<file path="src/rtl/spi_pkg.sv">
// Shared constants for the SPI peripheral front end.
//   SPI_DATA_W       default bits per transfer (din/dout width)
//   SPI_SYNC_STAGES  default depth of each pin synchronizer (must be >= 2)
//   SPI_CNT_W        bit-counter width for the default transfer size
//   SPI_CPOL/CPHA    SPI mode; fixed at mode 0 (idle-low clock, sample on
//                    rising edge, shift on falling edge). Other modes are
//                    not supported.
package spi_pkg;

    localparam int SPI_DATA_W      = 8;
    localparam int SPI_SYNC_STAGES = 2;

    localparam logic SPI_CPOL = 1'b0;
    localparam logic SPI_CPHA = 1'b0;

    // Width of a counter that walks 0..w-1 (at least one bit).
    function automatic int spi_cnt_w(input int w);
        return (w > 1) ? $clog2(w) : 1;
    endfunction

    localparam int SPI_CNT_W = spi_cnt_w(SPI_DATA_W);

endpackage

</file>
<file path="src/rtl/spi_peripheral_if.sv">
// Signal bundle between an SPI pin driver / register controller and the
// spi_peripheral front end.
//   sclk, cs_n, mosi  SPI pins into the peripheral (asynchronous to clk)
//   miso              SPI data out of the peripheral
//   new_data, din     completed received byte and its one-cycle strobe
//   dout              controller response, sampled the clk after new_data
//   selected          synchronized, inverted chip select
// Modport slave is the peripheral's view; master is the far side's view.
interface spi_peripheral_if #(
    parameter int DATA_W = spi_pkg::SPI_DATA_W
);
    logic              sclk;
    logic              cs_n;
    logic              mosi;
    logic              miso;
    logic              new_data;
    logic              selected;
    logic [DATA_W-1:0] din;
    logic [DATA_W-1:0] dout;

    modport slave (
        input  sclk, cs_n, mosi, dout,
        output miso, new_data, din, selected
    );

    modport master (
        output sclk, cs_n, mosi, dout,
        input  miso, new_data, din, selected
    );
endinterface

</file>
<file path="src/rtl/sync_edge.sv">
// Multi-flop synchronizer for one asynchronous pin plus edge detection.
//   clk, rst  system clock, asynchronous active-low reset
//   in        raw asynchronous pin
//   out_sync  value after SYNC_STAGES flops
//   rise/fall single-cycle edge strobes (last stage vs one history flop)
// All flops reset to IDLE so that coming out of reset never looks like an
// edge when the pin sits at its idle level.
module sync_edge #(
    parameter int   SYNC_STAGES = 2,
    parameter logic IDLE        = 1'b0
) (
    input  logic clk,
    input  logic rst,
    input  logic in,
    output logic out_sync,
    output logic rise,
    output logic fall
);

    logic [SYNC_STAGES-1:0] stage_reg;
    logic [SYNC_STAGES-1:0] stage_next;
    logic                   hist_reg;

    generate
        for (genvar gi = 0; gi < SYNC_STAGES; gi++) begin : g_stage
            if (gi == 0) begin : g_first
                assign stage_next[gi] = in;
            end else begin : g_chain
                assign stage_next[gi] = stage_reg[gi-1];
            end
        end
    endgenerate

    always_ff @(posedge clk or negedge rst) begin
        if (!rst) begin
            stage_reg <= {SYNC_STAGES{IDLE}};
            hist_reg  <= IDLE;
        end else begin
            stage_reg <= stage_next;
            hist_reg  <= stage_reg[SYNC_STAGES-1];
        end
    end

    assign out_sync = stage_reg[SYNC_STAGES-1];
    assign rise     = out_sync & ~hist_reg;
    assign fall     = ~out_sync & hist_reg;

endmodule

</file>
<file path="src/rtl/spi_peripheral.sv">
// SPI mode-0 target front end feeding a byte-wide register controller.
//   clk  system clock (>= 8x sclk)
//   rst  asynchronous active-low reset
//   bus  spi_peripheral_if.slave: sclk/cs_n/mosi in, miso out,
//        new_data/din out to the controller, dout in from it, selected out.
// Bytes arrive MSB first; each completed byte is presented on din with a
// one-clk new_data strobe. The controller's dout, captured one clk after
// the strobe, is shifted out on miso during the next byte of the frame.
module spi_peripheral
    import spi_pkg::*;
#(
    parameter int DATA_W      = SPI_DATA_W,
    parameter int SYNC_STAGES = SPI_SYNC_STAGES
) (
    input  logic              clk,
    input  logic              rst,
    spi_peripheral_if.slave   bus
);

    localparam int   CNT_W          = spi_cnt_w(DATA_W);
    localparam logic SAMPLE_ON_RISE = (SPI_CPOL == SPI_CPHA);

    logic sclk_sync, sclk_rise, sclk_fall;
    logic cs_sync, cs_rise, cs_fall;
    logic mosi_sync, unused_mosi_rise, unused_mosi_fall;

    sync_edge #(.SYNC_STAGES(SYNC_STAGES), .IDLE(SPI_CPOL)) u_sclk_sync (
        .clk(clk), .rst(rst), .in(bus.sclk),
        .out_sync(sclk_sync), .rise(sclk_rise), .fall(sclk_fall)
    );

    sync_edge #(.SYNC_STAGES(SYNC_STAGES), .IDLE(1'b1)) u_cs_sync (
        .clk(clk), .rst(rst), .in(bus.cs_n),
        .out_sync(cs_sync), .rise(cs_rise), .fall(cs_fall)
    );

    sync_edge #(.SYNC_STAGES(SYNC_STAGES), .IDLE(1'b0)) u_mosi_sync (
        .clk(clk), .rst(rst), .in(bus.mosi),
        .out_sync(mosi_sync), .rise(unused_mosi_rise), .fall(unused_mosi_fall)
    );

    logic unused_sclk_level;
    assign unused_sclk_level = sclk_sync;

    logic sample_edge, shift_edge;
    assign sample_edge = SAMPLE_ON_RISE ? sclk_rise : sclk_fall;
    assign shift_edge  = SAMPLE_ON_RISE ? sclk_fall : sclk_rise;

    logic [CNT_W-1:0]       bit_cnt_reg;
    logic [DATA_W-1:0]      rx_shift_reg;
    logic [DATA_W-1:0]      tx_shift_reg;
    logic [DATA_W-1:0]      din_reg;
    logic                   new_data_reg;
    logic                   byte_done_reg;
    logic                   tx_load_reg;
    // settle_reg fills with ones as the synchronizers flush their reset
    // values; only then does cs_sync reflect the real pin. armed_reg is set
    // once cs_n has genuinely been seen high, so a frame already in progress
    // when reset releases is ignored until cs_n cycles high then low.
    logic [SYNC_STAGES-1:0] settle_reg;
    logic                   armed_reg;
    logic                   selected;

    assign selected = armed_reg & ~cs_sync;

    always_ff @(posedge clk or negedge rst) begin
        if (!rst) begin
            bit_cnt_reg   <= '0;
            rx_shift_reg  <= '0;
            tx_shift_reg  <= '0;
            din_reg       <= '0;
            new_data_reg  <= 1'b0;
            byte_done_reg <= 1'b0;
            tx_load_reg   <= 1'b0;
            settle_reg    <= '0;
            armed_reg     <= 1'b0;
        end else begin
            settle_reg <= {settle_reg[SYNC_STAGES-2:0], 1'b1};
            if (settle_reg[SYNC_STAGES-1] && cs_sync) begin
                armed_reg <= 1'b1;
            end

            // Byte hand-off pipeline: byte_done -> new_data/din -> tx load.
            byte_done_reg <= 1'b0;
            new_data_reg  <= byte_done_reg;
            tx_load_reg   <= new_data_reg;
            if (byte_done_reg) begin
                din_reg <= rx_shift_reg;
            end
            if (tx_load_reg) begin
                tx_shift_reg <= bus.dout;
            end

            // Chip-select edges take priority over any clock edge seen in
            // the same cycle, so a bit racing deselection is dropped.
            if (cs_fall && armed_reg) begin
                bit_cnt_reg  <= '0;
                rx_shift_reg <= '0;
                tx_shift_reg <= '0;
            end else if (cs_rise) begin
                bit_cnt_reg <= '0;
            end else if (selected) begin
                if (sample_edge) begin
                    rx_shift_reg <= {rx_shift_reg[DATA_W-2:0], mosi_sync};
                    if (bit_cnt_reg == CNT_W'(DATA_W - 1)) begin
                        bit_cnt_reg   <= '0;
                        byte_done_reg <= 1'b1;
                    end else begin
                        bit_cnt_reg <= bit_cnt_reg + 1'b1;
                    end
                end else if (shift_edge && bit_cnt_reg != '0) begin
                    // At a byte boundary the freshly loaded MSB must stay on
                    // the line for the next byte's first sample edge.
                    tx_shift_reg <= {tx_shift_reg[DATA_W-2:0], 1'b0};
                end
            end
        end
    end

    assign bus.miso     = selected ? tx_shift_reg[DATA_W-1] : 1'b0;
    assign bus.new_data = new_data_reg;
    assign bus.din      = din_reg;
    assign bus.selected = selected;

endmodule

</file>
<file path="src/flat_wrapper.sv">
// flat-port wrapper written by rule: the top's interface ports become plain ports
module spi_peripheral_flat import spi_pkg::*;
#(
    parameter int DATA_W      = SPI_DATA_W,
    parameter int SYNC_STAGES = SPI_SYNC_STAGES
)
  (clk, rst, bus_sclk, bus_cs_n, bus_mosi, bus_dout, bus_miso, bus_new_data, bus_din, bus_selected);
  spi_peripheral_if #(.DATA_W(DATA_W)) bus_i ();
  input  logic clk;
  input  logic rst;
  input wire logic [$bits(bus_i.sclk)-1:0] bus_sclk;
  input wire logic [$bits(bus_i.cs_n)-1:0] bus_cs_n;
  input wire logic [$bits(bus_i.mosi)-1:0] bus_mosi;
  input wire logic [$bits(bus_i.dout)-1:0] bus_dout;
  output wire logic [$bits(bus_i.miso)-1:0] bus_miso;
  output wire logic [$bits(bus_i.new_data)-1:0] bus_new_data;
  output wire logic [$bits(bus_i.din)-1:0] bus_din;
  output wire logic [$bits(bus_i.selected)-1:0] bus_selected;
  assign bus_i.sclk = bus_sclk;
  assign bus_i.cs_n = bus_cs_n;
  assign bus_i.mosi = bus_mosi;
  assign bus_i.dout = bus_dout;
  assign bus_miso = bus_i.miso;
  assign bus_new_data = bus_i.new_data;
  assign bus_din = bus_i.din;
  assign bus_selected = bus_i.selected;
  spi_peripheral #(.DATA_W(DATA_W), .SYNC_STAGES(SYNC_STAGES)) u_core (.clk(clk), .rst(rst), .bus(bus_i));
endmodule
</file>
<file path="config.mk">
export PLATFORM = ihp-sg13g2
export DESIGN_NAME = spi_peripheral_flat
export DESIGN_NICKNAME = d
export VERILOG_FILES = /design/src/rtl/spi_pkg.sv /design/src/rtl/spi_peripheral_if.sv /design/src/rtl/sync_edge.sv /design/src/rtl/spi_peripheral.sv /design/src/flat_wrapper.sv
export SDC_FILE = /design/constraint.sdc
export NUM_CORES = 1
export LEC_CHECK = 0
export ABC_AREA = 1
export BUFFER_PORTS_ARGS = -buffer_cell sg13g2_buf_2
export CORE_ASPECT_RATIO = 1.1
export CORE_MARGIN = 20
export CORE_UTILIZATION = 35
export DETAILED_ROUTE_END_ITERATION = 8
export SYNTH_ARGS = -nofsm -noshare
export SYNTH_HDL_FRONTEND = slang
export SYNTH_SLANG_ARGS = --single-unit
</file>
<file path="constraint.sdc">
create_clock -name clk -period 1.2 [get_ports clk]
set_input_delay 0.3 -clock clk [delete_from_list [all_inputs] [get_ports clk]]
set_output_delay 0.3 -clock clk [all_outputs]
set_load 0.005 [all_outputs]
</file>
==> results.txt, run 1 <==
TritonCTS buffer count = 9
CP Data Arrival Time = 0.75 ns
Max-slew violations = 0
Area delta synth->final = 13.86%
Top-Level Pins = 24
Hold WC Path Type = input pin to flip-flop
Max capacitance violation total = 0
Top routing layer in use = Metal4
Fraction of synthesized area in multiplexers = 4.622%
RSZ-0062 raised after global routing = no
Root Driver = buf_4
Pin count of the biggest net entering global routing = 9
FP Rows = 25
Crit path max-delay cell type = dfrbpq_1
R2R Setup Slk = 0.22 ns
Avg Cell Area, Syn = 19.03 um2
Syn nets = 178
Final Cell Area = 3576 um2
Worst Setup Path Type = flip-flop to output port
Final #Nets = 222
Initial antenna violation count = 0
DRC violations left = 0
R2R Path Start = u_core.u_cs_sync.stage_reg[1]
Peak supply drop = 0.003412 V
Status = complete, no violations
WL per Instance = 21.50 um
Initial Util = 37.03%
Hold-fix buffers at CTS = 0
PortBufs = 23
Metal2 wire length = 2528 um
Layout Utilization = 42.16%
FMAX = 948.4 MHz
Syn Std Cell Area = 3141 um2
Total congestion overflow = 0
Worst Setup SP = u_core.u_cs_sync.stage_reg[1]
Cells after Synth = 165
Tapcell Cnt = 0
Worst slew pin tran = 0.2430 ns
Total number of vias = 1176
CTS max path bufs = 2
Commonest non-fill, non-tap cells in the layout = 41 x dfrbpq_1, 34 x nand2_1, 25 x buf_2, 21 x inv_1, 19 x nand3_1
CP Max Fanout = 4
XOR/XNOR share of the synthesized area = 0.9243%
R2r worst-path depth = 7
Metal3 routed WL = 2034 um
Die height = 139.4 um
Crit start category = flip-flop
Worst setup endpoint = bus_miso
End of the worst register-to-register path = u_core.rx_shift_reg[0]
Sw power = 0.3902 mW
PwrDens = 729.2 nW/um2
Worst setup margin = 0.1456 ns
Simple-gate share of the synthesized area = 23.17%
Post-DP Area = 3407 um2
Post-CTS Setup Bufs = 0
Slew HR = 90.31%
Hold Vio Cnt, Final = 0
Pint = 2.217 mW
Inst Count DP = 198
Total Routing Usage GR = 3.769%
Routability-driven placement congestion ratio = 0.4816
Required @ worst endpoint = 0.90 ns
Synth unique cells = 22
Compound-Gate Fraction of Synth Area = 2.715%
Post-Route WL = 4602 um
Drt initial violations = 45
Htree depth = 3
DPL Wire Length = 3376 um
Post_cts resized = 0
Main combinational cell family by area after synthesis = simple AND/OR/NAND/NOR gates
Register clock-pin slew on the reported worst setup and hold paths = 0.05 ns
Routed Antenna Nets = 0
Worst-skew pair later-pin latency = 0.22 ns
Sequential fraction of design power = 72.3%
Total power draw = 2.608 mW
Part of the power in combinational logic = 4.6%
Sequential cell area fraction in the yosys report = 63.95%
Power share of the clock group = 23.1%
Clock Sinks = 41
Final setup TNS = 0 ns
CP Cell Sequence = nand2_2 > nor2_1 > buf_2
CTS tree = built
Count of final setup violators = 0
CP Capture Type = output port
Worst hold slack = 0.1619 ns
Vias in the first global route = 1199
Max-fanout violation count = 0
DR WL Metal4 = 39 um
Most common cell after layout, fill and taps aside = dfrbpq_1
Place WS = 0.2357 ns
Die Area = 18160 um2
Filler Cells Inserted = 531
Ratio of cells with drive above 1 in the final layout = 24.30%
ANT cells = 0
Vias per inst = 5.495
Die width = 130.3 um
Flops & latches, synth = 41
Switching share of power = 14.96%
Critical path depth = 3
Syn. warnings = 1
Core ar. = 8482 um2
CP bufs+invs = 1
Crit-path leading delay family = flip-flops
Largest stage delay, worst path = 0.22 ns
Leakage = 321.8 nW
Final period util = 87.87%
Min Tclk post-route = 1.054 ns
Clock skew = 0.004212 ns
First-pass GRT wire length = 7459 um
Pre-antenna DRT Iters = 4
Non-Filler Instances = 214
-- how the worst min path moves through the flow --
stage	startpoint	end	slack, ns	cells past startpoint
2_1_floorplan	u_core.settle_reg[0]	u_core.settle_reg[1]	0.18	0
3_3_place_gp	u_core.u_sclk_sync.stage_reg[0]	u_core.u_sclk_sync.stage_reg[1]	0.18	0
3_5_place_dp	u_core.settle_reg[0]	u_core.settle_reg[1]	0.18	0
4_1_cts	bus_sclk	u_core.u_sclk_sync.stage_reg[0]	0.15	1
5_1_grt	bus_sclk	u_core.u_sclk_sync.stage_reg[0]	0.13	1
6_report	bus_sclk	u_core.u_sclk_sync.stage_reg[0]	0.16	1
-- cells by family (layout without fill, tap and decap cells) --
logic type,count (synthesis),after routing
multiplexers,8,8
flip-flops,41,41
buffers and inverters,20,69
AND/OR/NAND/NOR,84,84
other,1,1
XOR/XNOR,2,2
AO/OA/AOI/OAI,9,9
-- Yosys cell counts --
master,instances,area share (%)
nand2_1,34,7.9
buf_8,1,0.75
nor2b_2,7,2.8
and3_1,1,0.40
nor4_1,1,0.35
buf_2,1,0.29
xor2_1,1,0.46
nor2_2,4,1.4
inv_1,14,2.4
a21oi_1,7,2.0
nand2_2,5,1.7
mux2_1,8,4.6
nor2b_1,2,0.58
nand3_1,19,5.5
tiehi,1,0.23
buf_1,2,0.46
o21ai_1,1,0.29
xnor2_1,1,0.46
nor2_1,11,2.5
inv_2,2,0.46
a21o_1,1,0.40
dfrbpq_1,41,64
-- cell type report --
type / instances / area (um2) / area share [%]
multi-input combinational: 103 / 987.0 / 27.60
clock buffer: 9 / 130.6 / 3.653
tie: 1 / 7.258 / 0.2029
clock inverter: 7 / 38.10 / 1.065
sequential: 41 / 2009 / 56.16
inverter: 16 / 90.72 / 2.537
timing repair buffer: 37 / 313.9 / 8.777
-- metal layers --
metal	up-vias	global-route usage, %
Metal4	0	0
Metal3	10	6.086
Metal1	654	-
Metal5	-	0
Metal2	512	9.435
-- power by group through the flow --
stage,clock (mW),sequential [mW],combinational [mW]
CTS,0.632,1.88,0.123
detailed placement,0,1.91,0.122
finish,0.602,1.88,0.121
global placement,0,1.91,0.120
floorplan,0,1.91,0.0722
global route,0.674,1.88,0.137
Note: power is estimated with default switching activity, not from simulation.
==> run 2, diff against run 1 <==
--- a/config.mk
+++ b/config.mk
@@ -11,6 +11,7 @@
 export CORE_MARGIN = 20
 export CORE_UTILIZATION = 35
 export DETAILED_ROUTE_END_ITERATION = 8
+export SLEW_MARGIN = 0
 export SYNTH_ARGS = -nofsm -noshare
 export SYNTH_HDL_FRONTEND = slang
 export SYNTH_SLANG_ARGS = --single-unit
==> constraint.sdc (replaced) <==
create_clock -name clk -period 1.2 [get_ports clk]
set_input_delay 0.24 -clock clk [delete_from_list [all_inputs] [get_ports clk]]
set_output_delay 0.24 -clock clk [all_outputs]
set_load 0.005 [all_outputs]
==> run 2 against run 1 <==
Utilization shrank 0.11 points; clock skew barely moved; combinational power hardly changed; global-route usage decreased by 0.16 points; clock power is essentially flat; design area shrank 0.25%; largest power group unchanged; highest routed layer unchanged; sequential cell count unchanged.
==> results.txt, run 2 (synthesized netlist as in run 1, its figures left out) <==
TritonCTS buffer count = 9 (unchanged)
R2r worst-path depth = 7 (unchanged)
Hold depth = 1 (unchanged)
Crit path max-delay cell type = dfrbpq_1
Crit-path leading delay family = flip-flops
Core ar. = 8482 um2 (unchanged)
Worst Setup Path Type = flip-flop to output port
Max-slew violations = 0 (unchanged)
Register clock-pin slew on the reported worst setup and hold paths = 0.04 ns (about the same)
Total congestion overflow = 0 (unchanged)
Clock Sinks = 41 (unchanged)
Vias in the first global route = 1169 (-2.5%)
Hold Vio Cnt, Final = 0 (unchanged)
FMAX = 1046 MHz (+10%)
Largest stage delay, worst path = 0.21 ns (about the same)
Status = complete, no violations
Hold EP = u_core.u_sclk_sync.stage_reg[0]
Final period util = 79.69% (-8.2 points)
Post-CTS Setup Bufs = 0 (unchanged)
CTS max path bufs = 2 (unchanged)
Worst-skew pair later-pin latency = 0.22 ns (about the same)
Worst slew pin tran = 0.2111 ns (-0.03189 ns)
CP Data Arrival Time = 0.72 ns (-0.03 ns)
RSZ-0062 raised after global routing = no
ANT cells = 0 (unchanged)
Hold Startpoint = bus_sclk
Max capacitance violation total = 0 (unchanged)
First-pass GRT wire length = 7149 um (-4.2%)
PwrDens = 730.3 nW/um2 (+0.16%)
Sw power = 0.3879 mW (-0.58%)
Peak supply drop = 0.003163 V (-7.3%)
Die height = 139.4 um (unchanged)
Die width = 130.3 um (unchanged)
Vias per inst = 5.278 (-3.9%)
Total Routing Usage GR = 3.613% (-0.16 points)
Total number of vias = 1119 (-4.8%)
Post_cts resized = 0 (unchanged)
Tapcell Cnt = 0 (unchanged)
CP bufs+invs = 1 (unchanged)
Min Tclk post-route = 0.9562 ns (-0.09821 ns)
Area delta synth->final = 13.58%
DPL Wire Length = 3270 um (-3.1%)
Routability-driven placement congestion ratio = 0.4865 (+1.0%)
CP Cell Sequence = nand2_2 > nor2_1 > buf_2
Crit start category = flip-flop
Pre-antenna DRT Iters = 4 (unchanged)
Required @ worst endpoint = 0.96 ns (+0.06 ns)
R2R Path Start = u_core.u_cs_sync.stage_reg[1]
Commonest non-fill, non-tap cells in the layout = 41 x dfrbpq_1, 34 x nand2_1, 24 x buf_2, 21 x inv_1, 19 x nand3_1
Top-Level Pins = 24 (unchanged)
Pin count of the biggest net entering global routing = 9 (unchanged)
Place WS = 0.2484 ns (+0.01272 ns)
Slew HR = 91.58% (+1.3 points)
Final #Nets = 220 (-0.90%)
Power share of the clock group = 23.1% (about the same)
CTS tree = built
CP Max Fanout = 4 (unchanged)
Ratio of cells with drive above 1 in the final layout = 24.53% (+0.23 points)
Critical path depth = 3 (unchanged)
FP Rows = 25 (unchanged)
Max-fanout violation count = 0 (unchanged)
Leakage = 319.8 nW (-0.63%)
Final setup TNS = 0 ns (unchanged)
Post-Route WL = 4354 um (-5.4%)
Hold WC Path Type = input pin to flip-flop
Pint = 2.217 mW (about the same)
Root Driver = buf_4
R2R Setup Slk = 0.25 ns (+0.03 ns)
Clock skew = 0.004231 ns (+0.00001893 ns)
WL per Instance = 20.54 um (-4.5%)
Die Area = 18160 um2 (unchanged)
Count of final setup violators = 0 (unchanged)
Routed Antenna Nets = 0 (unchanged)
Initial antenna violation count = 0 (unchanged)
Drt initial violations = 60 (+33%)
PortBufs = 23 (unchanged)
Part of the power in combinational logic = 4.6% (about the same)
Worst setup margin = 0.2438 ns (+0.09821 ns)
Switching share of power = 14.89% (-0.072 points)
Sequential fraction of design power = 72.3% (about the same)
Most common cell after layout, fill and taps aside = dfrbpq_1
End of the worst register-to-register path = u_core.rx_shift_reg[5]
Hold-fix buffers at CTS = 0 (unchanged)
Initial Util = 37.03% (unchanged)
Htree depth = 3 (unchanged)
CP Capture Type = output port
DRC violations left = 0 (unchanged)
## run 2: cell count changes in the layout (fill, tap and decap cells not counted), sizes merged
cell | before | now
buf | 46 | 44
## run 2: routing by layer
metal	up-vias	routed length [um]	GRT usage, %
Metal5	-	0	0
Metal4	0	60	0
Metal3	13	1929	5.682
Metal2	458	2364	9.252
Metal1	648	-	-
## run 2: worst max path at each step
stage,startpoint,to,slack [ns]
after CTS,u_core.u_cs_sync.stage_reg[1],bus_miso,0.21
after detailed placement,u_core.u_cs_sync.stage_reg[1],u_core.rx_shift_reg[0],0.25
after global placement,u_core.u_cs_sync.stage_reg[1],u_core.rx_shift_reg[5],0.25
final,u_core.u_cs_sync.stage_reg[1],bus_miso,0.24
after floorplan,u_core.u_cs_sync.stage_reg[1],u_core.tx_shift_reg[1],0.42
after global routing,u_core.u_cs_sync.stage_reg[1],bus_miso,0.13
## run 2: power groups by stage
stage	combinational [mW]	clock [mW]	sequential [mW]
floorplan	0.0722	0	1.91
global placement	0.120	0	1.91
detailed placement	0.121	0	1.91
CTS	0.122	0.624	1.88
global route	0.135	0.667	1.89
finish	0.120	0.601	1.88
## run 2: area by class of cell
| type | count | area, um2 |
|---|---|---|
| clock buffer | 9 | 130.6 |
| fill | 547 | 4915 |
| timing repair buffer | 35 | 304.8 |
| sequential | 41 | 2009 |
| tie | 1 | 7.258 |
| inverter | 16 | 90.72 |
| clock inverter | 7 | 38.10 |
| multi-input combinational | 103 | 987.0 |
## run 2: stage by stage
stage / cell area (um2) / power [mW] / utilization (%) / hold WS [ns] / std cells
finish: 3567 / 2.605 / 42.05 / 0.09965 / 212
global route: 3567 / 2.687 / 42.05 / 0.07543 / 212
CTS: 3567 / 2.630 / 42.05 / 0.08850 / 212
detailed placement: 3398 / 2.029 / 40.06 / 0.1842 / 196
global placement: 3398 / 2.026 / 40.06 / 0.1843 / 196
floorplan: 3141 / 1.978 / - / 0.1836 / 165
==> run 3, diff against run 2 <==
==> constraint.sdc (replaced) <==
create_clock -name clk -period 0.87 [get_ports clk]
set_input_delay 0.174 -clock clk [delete_from_list [all_inputs] [get_ports clk]]
set_output_delay 0.174 -clock clk [all_outputs]
set_load 0.005 [all_outputs]
==> run 3 against run 2 <==
Sequential cell count unchanged; hold slack worse by 0.064 ns; critical endpoint is now u_core.rx_shift_reg[4]; register-to-register slack worse by 0.20 ns; sequential power up 38%; global-route usage about the same; wire length up 0.64%.
==> results.txt, run 3 (synthesized netlist as in run 1, its figures left out) <==
Initial antenna violation count = 0 (unchanged)
Status = complete, no violations
FP Rows = 25 (unchanged)
Ratio of cells with drive above 1 in the final layout = 29.68% (+5.2 points)
CP Max Fanout = 4 (unchanged)
Die width = 130.3 um (unchanged)
Total congestion overflow = 0 (unchanged)
Register clock-pin slew on the reported worst setup and hold paths = 0.05 ns (about the same)
Hold Startpoint = bus_sclk
Htree depth = 3 (unchanged)
PwrDens = 979.3 nW/um2 (+34%)
Vias per inst = 5.265 (-0.26%)
Final #Nets = 227 (+3.2%)
CTS max path bufs = 2 (unchanged)
Max-fanout violation count = 0 (unchanged)
Slew HR = 92.89% (+1.3 points)
Top routing layer in use = Metal4
Hold-fix buffers at CTS = 0 (unchanged)
Commonest non-fill, non-tap cells in the layout = 40 x dfrbpq_1, 34 x nand2_1, 30 x buf_2, 20 x inv_1, 19 x nand3_1
R2r worst-path depth = 7 (unchanged)
PortBufs = 23 (unchanged)
Hold depth = 1 (unchanged)
Hold WC Path Type = input pin to flip-flop
DR WL Metal4 = 20 um (-67%)
Initial Util = 37.03% (unchanged)
Die height = 139.4 um (unchanged)
Count of final setup violators = 0 (unchanged)
Worst Setup SP = u_core.armed_reg
CTS tree = built
Routed Antenna Nets = 0 (unchanged)
R2R Path Start = u_core.armed_reg
Hold Vio Cnt, Final = 0 (unchanged)
Most used cell, CP = buf_2
Pin count of the biggest net entering global routing = 9 (unchanged)
First-pass GRT wire length = 7286 um (+1.9%)
Routability-driven placement congestion ratio = 0.4843 (-0.45%)
Hold EP = u_core.u_sclk_sync.stage_reg[0]
RSZ-0062 raised after global routing = yes
Min Tclk post-route = 0.8157 ns
Core ar. = 8482 um2 (unchanged)
R2R Setup Slk = 0.05 ns (-0.20 ns)
Clock skew = 0.006672 ns (+0.002441 ns)
Max-slew violations = 0 (unchanged)
Place WS = 0.04668 ns (-0.2017 ns)
CP Capture Type = flip-flop
Inst Count DP = 201 (+2.6%)
DPL Wire Length = 3320 um (+1.5%)
Layout Utilization = 43.34% (+1.3 points)
Total number of vias = 1153 (+3.0%)
Worst slew pin tran = 0.1782 ns (-0.03293 ns)
CP Data Arrival Time = 0.92 ns (+0.20 ns)
Crit path max-delay cell type = dfrbpq_2
Largest stage delay, worst path = 0.19 ns (-0.02 ns)
Non-Filler Instances = 219 (+3.3%)
Worst-skew pair later-pin latency = 0.22 ns (about the same)
FMAX = 1226 MHz
Final period util = 93.76%
Final setup TNS = 0 ns (unchanged)
Tapcell Cnt = 0 (unchanged)
Leakage = 317.9 nW (-0.58%)
DRC violations left = 0 (unchanged)
Die Area = 18160 um2 (unchanged)
Crit start category = flip-flop
Total Routing Usage GR = 3.597% (-0.017 points)
Worst Setup Path Type = flip-flop to flip-flop
Required @ worst endpoint = 0.97 ns (about the same)
Post-Route WL = 4382 um (+0.64%)
Metal3 routed WL = 1954 um (+1.3%)
CP Cell Sequence = nand2_2 > buf_2 > nor2_2 > inv_2 > buf_2 > nand3_1 > nand2_1
WL per Instance = 20.01 um (-2.6%)
ANT cells = 0 (unchanged)
Area delta synth->final = 17.04%
Clock Sinks = 41 (unchanged)
Vias in the first global route = 1307 (+12%)
Root Driver = buf_4
Pre-antenna DRT Iters = 4 (unchanged)
Max capacitance violation total = 0 (unchanged)
Peak supply drop = 0.009513 V (+200%)
Final Cell Area = 3676 um2 (+3.1%)
Top-Level Pins = 24 (unchanged)
Drt initial violations = 25 (-58%)
Worst setup margin = 0.05426 ns (-0.1895 ns)
Most common cell after layout, fill and taps aside = dfrbpq_1
TritonCTS buffer count = 9 (unchanged)
Metal2 wire length = 2408 um (+1.9%)
Post-DP Area = 3464 um2 (+1.9%)
End of the worst register-to-register path = u_core.rx_shift_reg[4]
## run 3: cell types whose count changed in the layout (fill, tap and decap cells not counted), moves of 2 or more
cell    previous run  this run
nor2_2             4         7
buf_2             24        30
nor2_1            11         8
buf_8              0         2
## run 3: worst max-delay path by stage
stage,endpoint,slack (ns)
floorplan,u_core.tx_shift_reg[1],0.09
global placement,u_core.tx_shift_reg[2],0.08
detailed placement,u_core.tx_shift_reg[6],0.05
CTS,bus_miso,0.0002
global route,u_core.rx_shift_reg[4],-0.02
finish,u_core.rx_shift_reg[4],0.05
## run 3: through the flow
step,total power [mW],hold slack (ns)
detailed placement,2.807,0.1842
floorplan,2.728,0.1836
CTS,3.633,0.02098
global route,3.724,0.006458
global placement,2.805,0.1837
finish,3.600,0.03550
## run 3: cell type report
class	count	area, um2
fill	516	4806
clock inverter	7	38.10
timing repair buffer	42	399.2
sequential	41	2010
multi-input combinational	103	997.9
clock buffer	9	130.6
inverter	16	92.53
tie	1	7.258
## run 3: repair_timing
action | CTS | global route
setup endpoints to repair | 1 | 15
endpoints found under the hold margin | 0 | 0
pin swaps | 0 | 2
gates cloned | 0 | 0
setup buffers | 1 | 1
resized for setup | 0 | 9
## run 3: worst max-delay path: cells and delay by family, from the launching register on
kind	cells	cell delay, ns
flops	1	0.19
buf+inv	3	0.24
simple gates	4	0.27
## run 3: power breakdown
part / internal (mW) / total (mW) / switching [mW]
registers: 2.58 / 2.60 / 0.0149
logic: 0.0809 / 0.181 / 0.0997
clock network: 0.404 / 0.820 / 0.415
total: 3.07 / 3.60 / 0.530
## run 3: routing by layer
layer	vias up	global-route usage, %
Metal1	661	-
Metal2	488	8.651
Metal3	4	6.066
Metal4	0	0
Metal5	-	0
